`src/rtl/cpu_clock_ctrl.sv`:
```
// cpu_clock_ctrl
//   Turns rising edges of the divided clock (sampled as data in the clk_in
//   domain) into single-cycle clock enables for the rv32 core. It also adds
//   run/halt/single-step control, a debounced step button, a retired-cycle
//   counter and a cycle-count breakpoint.
//
// Ports
//   clk_in          in   fast system clock, the only clock
//   rst_n           in   asynchronous reset, active low
//   div_clk_i       in   divided clock, sampled as data
//   run_req_i       in   1-cycle pulse: start free running
//   halt_req_i      in   1-cycle pulse: stop (wins over everything)
//   step_btn_i      in   raw asynchronous push button, active high
//   bp_en_i         in   breakpoint enable
//   bp_count_i      in   halt when cycle_count_o reaches this value
//   cpu_ce_o        out  1-cycle clock enable to the core
//   running_o       out  1 while in RUN
//   cycle_count_o   out  number of cpu_ce_o pulses issued (wraps)
//   bp_hit_o        out  sticky: last halt came from the breakpoint
//
// state      | meaning
// -----------+------------------------------------------------------
// HALT       | core stopped; waits for run_req or a debounced step
// RUN        | one cpu_ce per div_clk rising edge; breakpoint checked
// STEP_WAIT  | waiting for the next tick to issue exactly one cpu_ce
module cpu_clock_ctrl #(
   parameter int unsigned DEBOUNCE_CYCLES = 16,
   parameter int unsigned CNT_WIDTH       = 32,
   parameter bit          RESET_RUN       = 1'b0
) (
   input  logic                 clk_in,
   input  logic                 rst_n,
   input  logic                 div_clk_i,
   input  logic                 run_req_i,
   input  logic                 halt_req_i,
   input  logic                 step_btn_i,
   input  logic                 bp_en_i,
   input  logic [CNT_WIDTH-1:0] bp_count_i,
   output logic                 cpu_ce_o,
   output logic                 running_o,
   output logic [CNT_WIDTH-1:0] cycle_count_o,
   output logic                 bp_hit_o
);

   localparam int unsigned DB_W = $clog2(DEBOUNCE_CYCLES + 1);

   typedef enum logic [1:0] {
      ST_HALT      = 2'd0,
      ST_RUN       = 2'd1,
      ST_STEP_WAIT = 2'd2
   } state_t;

   localparam state_t RESET_STATE = RESET_RUN ? ST_RUN : ST_HALT;

   logic                 div_s0_q, div_s1_q, div_s2_q;
   logic                 btn_s0_q, btn_s1_q, btn_s2_q;
   logic [DB_W-1:0]      db_cnt_q, db_cnt_d;
   logic                 btn_db_q, btn_db_d;
   logic                 pending_q, pending_d;
   state_t               state_q, state_d;
   logic                 ce_q, ce_d;
   logic [CNT_WIDTH-1:0] count_q, count_d;
   logic                 bp_hit_q, bp_hit_d;

   logic                 tick;
   logic                 db_stable;
   logic                 db_rise;
   logic                 pending_clr;
   logic [CNT_WIDTH-1:0] count_inc;

   assign tick      = div_s1_q & ~div_s2_q;
   assign count_inc = count_q + CNT_WIDTH'(1);

   // db_cnt_q saturates once the synchronised level has been stable long
   // enough; btn_s2_q is the level that has been stable over that window.
   assign db_stable = (db_cnt_q == DB_W'(DEBOUNCE_CYCLES));
   assign db_rise   = db_stable & btn_s2_q & ~btn_db_q;

   always_comb begin
      db_cnt_d = db_cnt_q;
      if (btn_s1_q != btn_s2_q) begin
         db_cnt_d = '0;
      end else if (!db_stable) begin
         db_cnt_d = db_cnt_q + DB_W'(1);
      end
      btn_db_d = db_stable ? btn_s2_q : btn_db_q;
   end

   always_comb begin
      state_d     = state_q;
      ce_d        = 1'b0;
      count_d     = count_q;
      bp_hit_d    = bp_hit_q;
      pending_clr = 1'b0;
      case (state_q)
         ST_HALT: begin
            if (halt_req_i) begin
               state_d = ST_HALT;
            end else if (run_req_i) begin
               state_d  = ST_RUN;
               bp_hit_d = 1'b0;
            end else if (pending_q) begin
               state_d  = ST_STEP_WAIT;
               bp_hit_d = 1'b0;
            end
         end
         ST_RUN: begin
            if (halt_req_i) begin
               state_d = ST_HALT;
            end else if (tick) begin
               ce_d    = 1'b1;
               count_d = count_inc;
               if (bp_en_i && (count_inc == bp_count_i)) begin
                  state_d  = ST_HALT;
                  bp_hit_d = 1'b1;
               end
            end
         end
         ST_STEP_WAIT: begin
            if (halt_req_i) begin
               state_d     = ST_HALT;
               pending_clr = 1'b1;
            end else if (tick) begin
               ce_d        = 1'b1;
               count_d     = count_inc;
               state_d     = ST_HALT;
               pending_clr = 1'b1;
            end
         end
         default: state_d = ST_HALT;
      endcase
      // A step request that shows up while free running is thrown away.
      pending_d = (state_q == ST_RUN) ? 1'b0 : (db_rise | (pending_q & ~pending_clr));
   end

   always_ff @(posedge clk_in or negedge rst_n) begin
      if (!rst_n) begin
         div_s0_q  <= 1'b0;
         div_s1_q  <= 1'b0;
         div_s2_q  <= 1'b0;
         btn_s0_q  <= 1'b0;
         btn_s1_q  <= 1'b0;
         btn_s2_q  <= 1'b0;
         db_cnt_q  <= '0;
         btn_db_q  <= 1'b0;
         pending_q <= 1'b0;
         state_q   <= RESET_STATE;
         ce_q      <= 1'b0;
         count_q   <= '0;
         bp_hit_q  <= 1'b0;
      end else begin
         div_s0_q  <= div_clk_i;
         div_s1_q  <= div_s0_q;
         div_s2_q  <= div_s1_q;
         btn_s0_q  <= step_btn_i;
         btn_s1_q  <= btn_s0_q;
         btn_s2_q  <= btn_s1_q;
         db_cnt_q  <= db_cnt_d;
         btn_db_q  <= btn_db_d;
         pending_q <= pending_d;
         state_q   <= state_d;
         ce_q      <= ce_d;
         count_q   <= count_d;
         bp_hit_q  <= bp_hit_d;
      end
   end

   assign cpu_ce_o      = ce_q;
   assign running_o     = (state_q == ST_RUN);
   assign cycle_count_o = count_q;
   assign bp_hit_o      = bp_hit_q;

endmodule

```
`config.mk`:
```
export PLATFORM = ihp-sg13g2
export DESIGN_NAME = cpu_clock_ctrl
export DESIGN_NICKNAME = d
export VERILOG_FILES = /design/src/rtl/cpu_clock_ctrl.sv
export SDC_FILE = /design/constraint.sdc
export NUM_CORES = 1
export LEC_CHECK = 0
export BUFFER_PORTS_ARGS = -buffer_cell sg13g2_buf_4
export CORE_MARGIN = 17
export CORE_UTILIZATION = 40
export DETAILED_ROUTE_END_ITERATION = 8
export HOLD_SLACK_MARGIN = 0.1
export SLEW_MARGIN = 20
export SYNTH_ARGS = -nofsm -noshare
export SYNTH_HDL_FRONTEND = slang
export SYNTH_SLANG_ARGS = --single-unit
```
`constraint.sdc`:
```
create_clock -name clk_in -period 2.4 [get_ports clk_in]
set_clock_uncertainty 0.1 [all_clocks]
set_input_delay 0.12 -clock clk_in [delete_from_list [all_inputs] [get_ports clk_in]]
set_output_delay 0.12 -clock clk_in [all_outputs]
set_load 0.01 [all_outputs]
```
Word level (Yosys, flattened, before mapping) --
Index checks and enable logic that the tools add are counted.
Storage, ports and cells: register bits 49, latch bits 0, RAM bits 0, bits in read-only memories 0, output and inout port bits 35, memories kept 0
Cells by class: $add $sub $neg 2, $mul 0, div/mod/pow operators 0, $lt $le $gt $ge 0, eq/ne operators 15, shift operators 0, multiplexer cells 24, bitwise logic cells 9, reductions and logical operators 7
Operators with widths (count):
- $add A32 B1 Y32 const B | 1
- $eq A32 B32 Y1 | 1
- $mux W2 | 8
- $mux W1 | 12
- $mux W5 | 2
- $ne A2 B1 Y1 const B | 3
- $ne A3 B2 Y1 const B | 2
- $ne A3 B3 Y1 const B | 2
- $pmux W2 S3 | 1
- $reduce_and A6 Y1 | 1
- $add A5 B1 Y5 const B | 1
- $eq A5 B5 Y1 const B | 1
- $and A1 B1 Y1 | 4
- $ne A2 B2 Y1 const B | 2
- $ne A4 B4 Y1 const B | 1
- $not A1 Y1 | 4
- $reduce_and A4 Y1 | 1
- $reduce_and A3 Y1 | 1
- $eq A2 B1 Y1 const B | 1
- $eq A2 B2 Y1 const B | 1
- $logic_not A2 Y1 | 1
- $pmux W1 S2 | 1
- $reduce_bool A2 Y1 | 1
- $reduce_or A2 Y1 | 1
- other kinds (3) | 3

Longest topological paths before layout --
Gate-level depths: netlist of the first run.
depth in word-level cells 9, gate-level depth with buffers 9

Worst setup path after synthesis of the first run --
Ideal clock, no wire load.
kind register to register, from register count_q[5], in the netlist cycle_count_o[5], to register bp_hit_q, in the netlist bp_hit_o, library setup time 129 ps, arrival 1534 ps, data required time 2171 ps, setup slack 637 ps, cell stages (with the launch flop) 10, period minus slack after synthesis 1763 ps, cells stage by stage dfrbpq_1 -> buf_16 -> nand4_1 -> nor4_2 -> buf_8 -> nand4_1 -> mux2_1 -> nand3_1 -> or4_1 -> o21ai_1
Between the ends: longest elaborated chain between the ends 5
RTL lines:
- start: declaration | RTL line 62 | logic [CNT_WIDTH-1:0] count_q, count_d;
- start signal: assignment | RTL line 163 | count_q <= count_d;
- $add A32 B1 Y32 | RTL line 72 | assign count_inc = count_q + CNT_WIDTH'(1);
- $eq A32 B32 Y1 | RTL line 113 | if (bp_en_i && (count_inc == bp_count_i)) begin
- $logic_and A1 B1 Y1 | RTL line 113
- $ne A2 B1 Y1 (no line)
- $reduce_and A6 Y1 (no line)
- end signal: assignment | RTL line 164 | bp_hit_q <= bp_hit_d;
- end: declaration | RTL line 63 | logic bp_hit_q, bp_hit_d;
Every way passes these cells. A chain may end at the register's enable or synchronous reset.

Final worst setup path of the first run --
from register count_q[12], in the netlist cycle_count_o[12], to register bp_hit_q, in the netlist bp_hit_o
Same word-level chain as after synthesis.

==> results.toml, run 1 <==
[status]
status = "finished, final reports clean"

[power_and_ir_drop]
power.internal_uw = 1440
p_switching_uw = 358
finalPower_uw = 1790
p_sw_share_pct = 19.9
comb_power_share_pct = 14.7
p_seq_share_pct = 66.4
power_density_nw_per_um2 = 253
ir_drop_uv = 3160
p_clk_share_pct = 18.9
p_leak_uw = 0.475

[clock_tree]
cts_sinks = 49
cts_resized = 0
clk_latency_ns = 0.24
cts_made_buffers = 9
cts_tree = "built"
root_buffer = "buf_4"
htree_levels = 3
clock_path_buffers = 2
clkTransAtPathRegs_ns = 0.06

[yosys]
ys_warn_count = 1
netlist_area_sq_um = 5740
avgSynthCellArea_sq_um = 16.5
ys_ff_latch = 49
ys_types = 34
dominantRegCellSynth = "dfrbpq_1"
muxShareOfSynthArea_pct = 1.90
synthSimpleGateAreaFrac_pct = 30.7
synth_nets = 387
ys_seq_area_share_pct = 41.8
synth_compound_area_share_pct = 5.02
synth_xor_area_share_pct = 17.4
synth_comb_area_leader = "simple AND/OR/NAND/NOR gates"
synthCells = 348

[sta]
max_freq_ghz = 0.508
final_hold_viol_count = 0
rsz0062_at_grt = "no"
tns_ns = 0
setup_viol = 0
drv_fanout = 0
fin_crit_sh_pct = 82.0
layout_min_cycle_time_ns = 1.97
drv_slew = 0
worst_pin_slew_ns = 0.288
slew_headroom_pct = 88.5

[cells_and_area]
largest_reg_flops = 32
antennaDiodeCount = 0
utilization_pct = 50.6
final_area_sq_um = 7080
layout_common_cells = "82 x buf_4, 49 x dfrbpq_1, 47 x xnor2_1"
synthToLayoutAreaGrowth_pct = 23.4
nets = 487
fillers = 815
final_common_cell = "buf_4"
layout-drive-gt1-share_pct = 19.9

[flow_run]
maxCapViolCount = 0

[global_routing]
gr-usage-all-layers_pct = 7.14
overflow = 0
grt_pass1_vias = 3003
grt_max_degree = 9
grt_pass1_wl_mm = 19.3
antenna_found_initial = 0

[placement]
dp_hpwl_mm = 9.87
place_area_sq_um = 6810
gp_congestion = 0.520
port_buffers = 73

[worst_setup_path]
setup.worst_path.end_class = "register"
worst-path-buf-inv = 1
critPathLaunch = "cycle_count_o[12]"
arrival_ns = 1.98
cpMaxStageDelayCell = "nor4_2"
crit_type = "register to register"
required_ns = 2.41
slowest_delay_ns = 0.31
r2r-start = "cycle_count_o[12]"
cp_common_cell = "or4_1"
path_cells = "nand4_1 > nor4_2 > buf_1 > and4_1 > or4_1 > nand3_1 > or4_1 > o21ai_1"
worst-path-max-fanout = 8
crit_family = "simple AND/OR/NAND/NOR gates"
cp-start-kind = "register"

[drt]
drt_pre_antenna_iters = 4
drc = 0
vias_per_cell = 6.34
num_vias = 2870
wire_per_inst_um = 27.0
ant_nets = 0
drtIter0Drc = 219
wl_mm = 12.2

[die]
rows = 31
start_util_pct = 41.0
core_sq_um = 14000
nWellTaps = 0
design.die.area_sq_um = 23700
die_w_um = 154
die_y_um = 154
io_pins = 74

[hold_path]
hold_path.class = "register to register"
min_from = "btn_s0_q"
==> worst paths after layout <==
path	to	slack (ns)	cells past startpoint
min	btn_s1_q	0.1	0
min reg2reg	btn_s1_q	0.1	0
max in group asynchronous	div_s1_q	1.27	4
max	bp_hit_o	0.43	8
min in group asynchronous	cycle_count_o[13]	0.37	2
max reg2reg	bp_hit_o	0.43	8
==> synth_stat cells, types with 2 or more instances <==
cell type / count / share of area [%]
nor3_1: 11 / 1.7
o21ai_1: 10 / 1.6
a21oi_1: 11 / 1.7
buf_2: 2 / 0.32
and2_1: 6 / 0.95
a22oi_1: 4 / 0.76
nand3_1: 22 / 3.5
nand3b_1: 3 / 0.66
nor4_1: 11 / 2.1
and4_1: 12 / 3.0
inv_1: 12 / 1.1
nor2b_1: 14 / 2.2
nor2_2: 2 / 0.38
nor4_2: 3 / 1.1
xor2_1: 22 / 5.6
or4_1: 5 / 1.3
nand2_1: 20 / 2.5
buf_1: 4 / 0.51
mux2_1: 6 / 1.9
nor2_1: 21 / 2.7
a21o_1: 2 / 0.44
and3_1: 4 / 0.88
nand4_1: 22 / 4.2
dfrbpq_1: 49 / 42
or3_1: 4 / 0.88
or2_1: 2 / 0.32
nand2b_1: 10 / 1.6
xnor2_1: 47 / 12
a221oi_1: 2 / 0.51
==> layer usage <==
metal   vias to the layer above  wire length (um)  GRT usage [%]
Metal2                     1298              6330           17.8
Metal5                        -                 0              0
Metal1                     1485                 -              -
Metal4                        0               536          0.539
Metal3                       87              5350           11.1
==> power groups by stage <==
stage	registers (uW)	logic, uW	clock network [uW]
6_report	1190	263	339
4_1_cts	1190	266	347
3_5_place_dp	1210	260	0
2_1_floorplan	1200	128	0
3_3_place_gp	1210	256	0
5_1_grt	1200	292	379
==> cell type report <==
cell class,instances,area (sq um),area share (%)
Timing Repair Buffer,97,1290,18.2
Clock buffer,9,131,1.84
Sequential cell,49,2400,33.9
Inverter,12,65.3,0.922
Clock inverter,7,38.1,0.538
Multi-Input combinational cell,279,3160,44.6
==> stage by stage <==
| stage | worst slack, ns | hold slack [ns] | instances |
|---|---|---|---|
| after global placement | 0.481 | 0.0844 | 431 |
| after detailed placement | 0.500 | 0.0881 | 431 |
| after global routing | 0.314 | 0.106 | 453 |
| after floorplan | 0.637 | 0.0522 | 348 |
| final | 0.432 | 0.100 | 453 |
| after CTS | 0.449 | 0.103 | 453 |
==> logic make-up after synthesis <==
group	Yosys count
simple gates	175
xor+xnor	69
flops	49
compound gates	29
buf+inv	20
mux	6
==> repair_timing <==
item,4_1_cts,5_1_grt
endpoints found under the setup margin,0,0
hold buffers,6,0
setup buffers,0,0
hold endpoints to repair,9,0
Note: power is estimated with default switching activity, not from simulation.
==> run 2, diff against run 1 <==
clock period = 1.9 ns   (was 2.4 ns; I/O delays follow)
==> results.toml, run 2 (synthesis gave the netlist of run 1 again) <==
[die]
design.die.area_sq_um = 23700
start_util_pct = 41.0
die_w_um = 154
die_y_um = 154
io_pins = 74
core_sq_um = 14000
nWellTaps = 0
rows = 31

[worst_setup_path]
worst-path-max-fanout = 7
path_cells = "and4_1 > nand2_1 > nor4_1 > mux2_1 > or3_1 > or4_1 > o21ai_1"
cp-start-kind = "register"
setup.worst_path.end_class = "register"
crit_family = "simple AND/OR/NAND/NOR gates"
critPathLaunch = "cycle_count_o[3]"
required_ns = 1.91
cpMaxStageDelayCell = "dfrbpq_2"
worst-path-buf-inv = 0
rr_endpoint = "bp_hit_o"
crit_end = "bp_hit_o"
slowest_delay_ns = 0.26
cp.depth = 7
r2r_cells = 7
r2r-start = "cycle_count_o[3]"
crit_type = "register to register"
arrival_ns = 1.76
rrSetupSlack_ns = 0.15

[sta]
slew_headroom_pct = 88.2
hold-worst-slack_ns = 0.104
layout_min_cycle_time_ns = 1.75
fin_crit_sh_pct = 92.1
setup_viol = 0
max_freq_ghz = 0.571
final_hold_viol_count = 0
worst_pin_slew_ns = 0.297
drv_slew = 0
rsz0062_at_grt = "no"
drv_fanout = 0

[placement]
gp_congestion = 0.513
dp_hpwl_mm = 9.93
port_buffers = 73

[hold_path]
hold_path.class = "register to register"

[drt]
drtIter0Drc = 165
wire_per_inst_um = 24.9
ant_nets = 0
drt_pre_antenna_iters = 4
drc = 0
num_vias = 2851
wl_mm = 12.0
vias_per_cell = 5.91

[global_routing]
grt_max_degree = 9
antenna_found_initial = 0
overflow = 0
grt_pass1_wl_mm = 19.0
grt_pass1_vias = 2900
gr-usage-all-layers_pct = 7.08

[cells_and_area]
fillers = 824
layout_common_cells = "83 x buf_4, 48 x dfrbpq_1, 47 x xnor2_1"
utilization_pct = 52.2
largest_reg_flops = 32
final_common_cell = "buf_4"
layout-drive-gt1-share_pct = 19.7
seq_area_sq_um = 2400
antennaDiodeCount = 0
nets = 516
synthToLayoutAreaGrowth_pct = 27.4
multi_input_area_sq_um = 3160

[flow_run]
maxCapViolCount = 0

[power_and_ir_drop]
power_density_nw_per_um2 = 311
p_leak_uw = 0.455
ir_drop_uv = 5840

[clock_tree]
clock_path_buffers = 2
htree_levels = 3
root_buffer = "buf_4"
clk_latency_ns = 0.24
cts_sinks = 49
cts_tree = "built"
clkTransAtPathRegs_ns = 0.05
cts_made_buffers = 9

[status]
status = "finished, final reports clean"
[run 2: cell count changes in the layout (fill, tap and decap cells not counted)]
cell	delta
buf_1	+24
buf_2	+3
buf_4	+1
dfrbpq_1	-1
dfrbpq_2	+1
dlygate4sd3_1	+1
[run 2: worst min-delay path by stage]
stage,from,end,slack (ns),cells after the start
3_5_place_dp,div_s0_q,div_s1_q,0.08,0
4_1_cts,btn_s0_q,btn_s1_q,0.10,0
2_1_floorplan,step_btn_i,btn_s0_q,0.03,0
6_report,btn_s0_q,btn_s1_q,0.10,0
3_3_place_gp,btn_s0_q,btn_s1_q,0.08,0
5_1_grt,btn_s0_q,btn_s1_q,0.12,0
[run 2: layout make-up]
class / count / area share [%]
multi-input combinational: 279 / 43.2
sequential: 49 / 32.8
timing repair buffer: 126 / 20.8
clock buffer: 9 / 1.79
inverter: 12 / 0.893
clock inverter: 7 / 0.521
[run 2: repair_timing]
| action | CTS | global route |
|---|---|---|
| setup buffers | 2 | 3 |
| pin swaps | 1 | 2 |
| hold buffers | 7 | 0 |
| endpoints found under the hold margin | 11 | 0 |
| resized for setup | 0 | 1 |
| setup endpoints to repair | 2 | 4 |
[run 2: per-stage QoR]
stage / instances / setup slack [ns] / setup TNS, ns / area, sq um / total power (uW)
floorplan: 348 / 0.137 / 0 / 5740 / 1680
detailed placement: 454 / -0.0186 / -0.0219 / 6980 / 1860
global route: 482 / 0.0101 / 0 / 7320 / 2370
global placement: 454 / 0.00502 / 0 / 6980 / 1850
CTS: 479 / 0.0426 / 0 / 7290 / 2300
finish: 482 / 0.150 / 0 / 7320 / 2280
[run 2: layer usage]
metal   routed length (um)  up-vias  GRT usage, %
Metal3                5350       50          11.2
Metal2                6340     1257          17.8
Metal5                  23        -             0
Metal1                   -     1542             -
Metal4                 288        2             0
[run 2: power breakdown]
part           switching, uW  internal [uW]  total, uW
sequential              42.1           1450       1490
clock                    240            186        426
combinational            168            192        359
==> run 3, diff against run 2 <==
CORE_UTILIZATION = 55   (was 40)
PLACE_DENSITY = 0.81   (was default)
REMOVE_ABC_BUFFERS = 1   (was default)
==> results.toml, run 3 (synthesis gave the netlist of run 1 again) <==
[clock_tree]
cts_tree = "built"
root_buffer = "buf_4"
clock_path_buffers = 2
cts_made_buffers = 9
clkTransAtPathRegs_ns = 0.05
clk_latency_ns = 0.24
htree_levels = 3
cts_sinks = 49
postCtsSetupBuffers = 0

[power_and_ir_drop]
ir_drop_uv = 6230
p_leak_uw = 0.219
power_density_nw_per_um2 = 316

[sta]
tns_ns = 0
fin_crit_sh_pct = 94.2
rsz0062_at_grt = "no"
worst_pin_slew_ns = 0.300
hold-worst-slack_ns = 0.0985
slew_headroom_pct = 88.0
setup_viol = 0
drv_fanout = 0
final_hold_viol_count = 0
drv_slew = 0
max_freq_ghz = 0.558
layout_min_cycle_time_ns = 1.79

[drt]
wl_metal2_mm = 6.68
wire_per_inst_um = 26.2
wl_metal4_um = 461
wl_mm = 12.4
drt_pre_antenna_iters = 4
ant_nets = 0
wl_metal3_mm = 5.23
drtIter0Drc = 201
vias_per_cell = 6.29
num_vias = 2968
drc = 0

[global_routing]
grt_pass1_vias = 2987
grt_max_degree = 9
antenna_found_initial = 0
grt_pass1_wl_mm = 19.4
overflow = 0
gr-usage-all-layers_pct = 9.41

[die]
die_y_um = 136
die_w_um = 136
start_util_pct = 57.4
io_pins = 74
design.die.area_sq_um = 18500
nWellTaps = 0
core_sq_um = 10000
rows = 26

[worst_setup_path]
crit_end = "bp_hit_o"
rrSetupSlack_ns = 0.11
worst-path-max-fanout = 7
setup.worst_path.end_class = "register"
required_ns = 1.91
arrival_ns = 1.80
rr_endpoint = "bp_hit_o"
r2r-start = "cycle_count_o[2]"
r2r_cells = 7
critPathLaunch = "cycle_count_o[2]"
cp-start-kind = "register"
crit_type = "register to register"

[cells_and_area]
final_common_cell = "buf_4"
layout_common_cells = "82 x buf_4, 49 x dfrbpq_1, 47 x xnor2_1"
layout-drive-gt1-share_pct = 19.1
synthToLayoutAreaGrowth_pct = 25.8
final_area_sq_um = 7220
utilization_pct = 72.2
largest_reg_flops = 32
nets = 506
antennaDiodeCount = 0

[status]
status = "finished, final reports clean"

[placement]
gp_congestion = 0.508
port_buffers = 73
place_area_sq_um = 6950
dp_hpwl_mm = 10.0

[flow_run]
maxCapViolCount = 0

[hold_path]
hold_path.class = "register to register"
whs_path_depth = 0
-- run 3: cell count changes in the layout (fill, tap and decap cells not counted) --
| cell | delta |
|---|---|
| dlygate4sd3_1 | -1 |
| dfrbpq_2 | -1 |
| buf_4 | -1 |
| buf_2 | -3 |
| buf_1 | -5 |
| dfrbpq_1 | +1 |
-- run 3: area by class of cell --
class / count / area (sq um)
Timing Repair Buffer: 116 / 1430
Clock inverter: 7 / 38.1
Fill cell: 474 / 2780
Inverter: 12 / 65.3
Multi-Input combinational cell: 279 / 3160
Sequential cell: 49 / 2400
Clock buffer: 9 / 131
-- run 3: stage by stage --
step                      setup slack, ns  total power (uW)  cells
after floorplan                    0.0595              1670    340
after CTS                           0.111              2280    472
after global placement              0.166              1840    450
after detailed placement            0.132              1860    450
final                               0.109              2280    472
after global routing              0.00482              2360    472
-- run 3: worst max-delay path: stages (launching register included) --
cell,delay [ns]
dfrbpq_1,0.28
nand3_1,0.22
nor4_2,0.32
and4_1,0.23
or4_1,0.10
nand3_1,0.10
or4_1,0.22
o21ai_1,0.10
-- run 3: worst min path at each step --
stage | from | end
after global placement | btn_s0_q | btn_s1_q
after CTS | btn_s0_q | btn_s1_q
after detailed placement | div_clk_i | div_s0_q
after global routing | btn_s0_q | btn_s1_q
final | btn_s0_q | btn_s1_q
after floorplan | step_btn_i | btn_s0_q
-- run 3: what timing repair did --
action	in CTS	in global routing
hold buffers	6	0
endpoints found under the hold margin	11	0
gates resized for setup	0	0
setup endpoints to repair	0	1
-- run 3: where the power goes --
part | switching, uW | total, uW | internal, uW
registers | 52.3 | 1500 | 1450
logic | 163 | 346 | 182
clock network | 249 | 436 | 186
total | 465 | 2280 | 1810
-- run 3: layer usage --
metal / track usage (%) / vias to the layer above / part of all wire (%)
Metal1: - / 1514 / -
Metal2: 25.3 / 1347 / 54
Metal3: 13.5 / 103 / 42
Metal4: 0.204 / 4 / 3.7
Metal5: 0 / - / 0.065
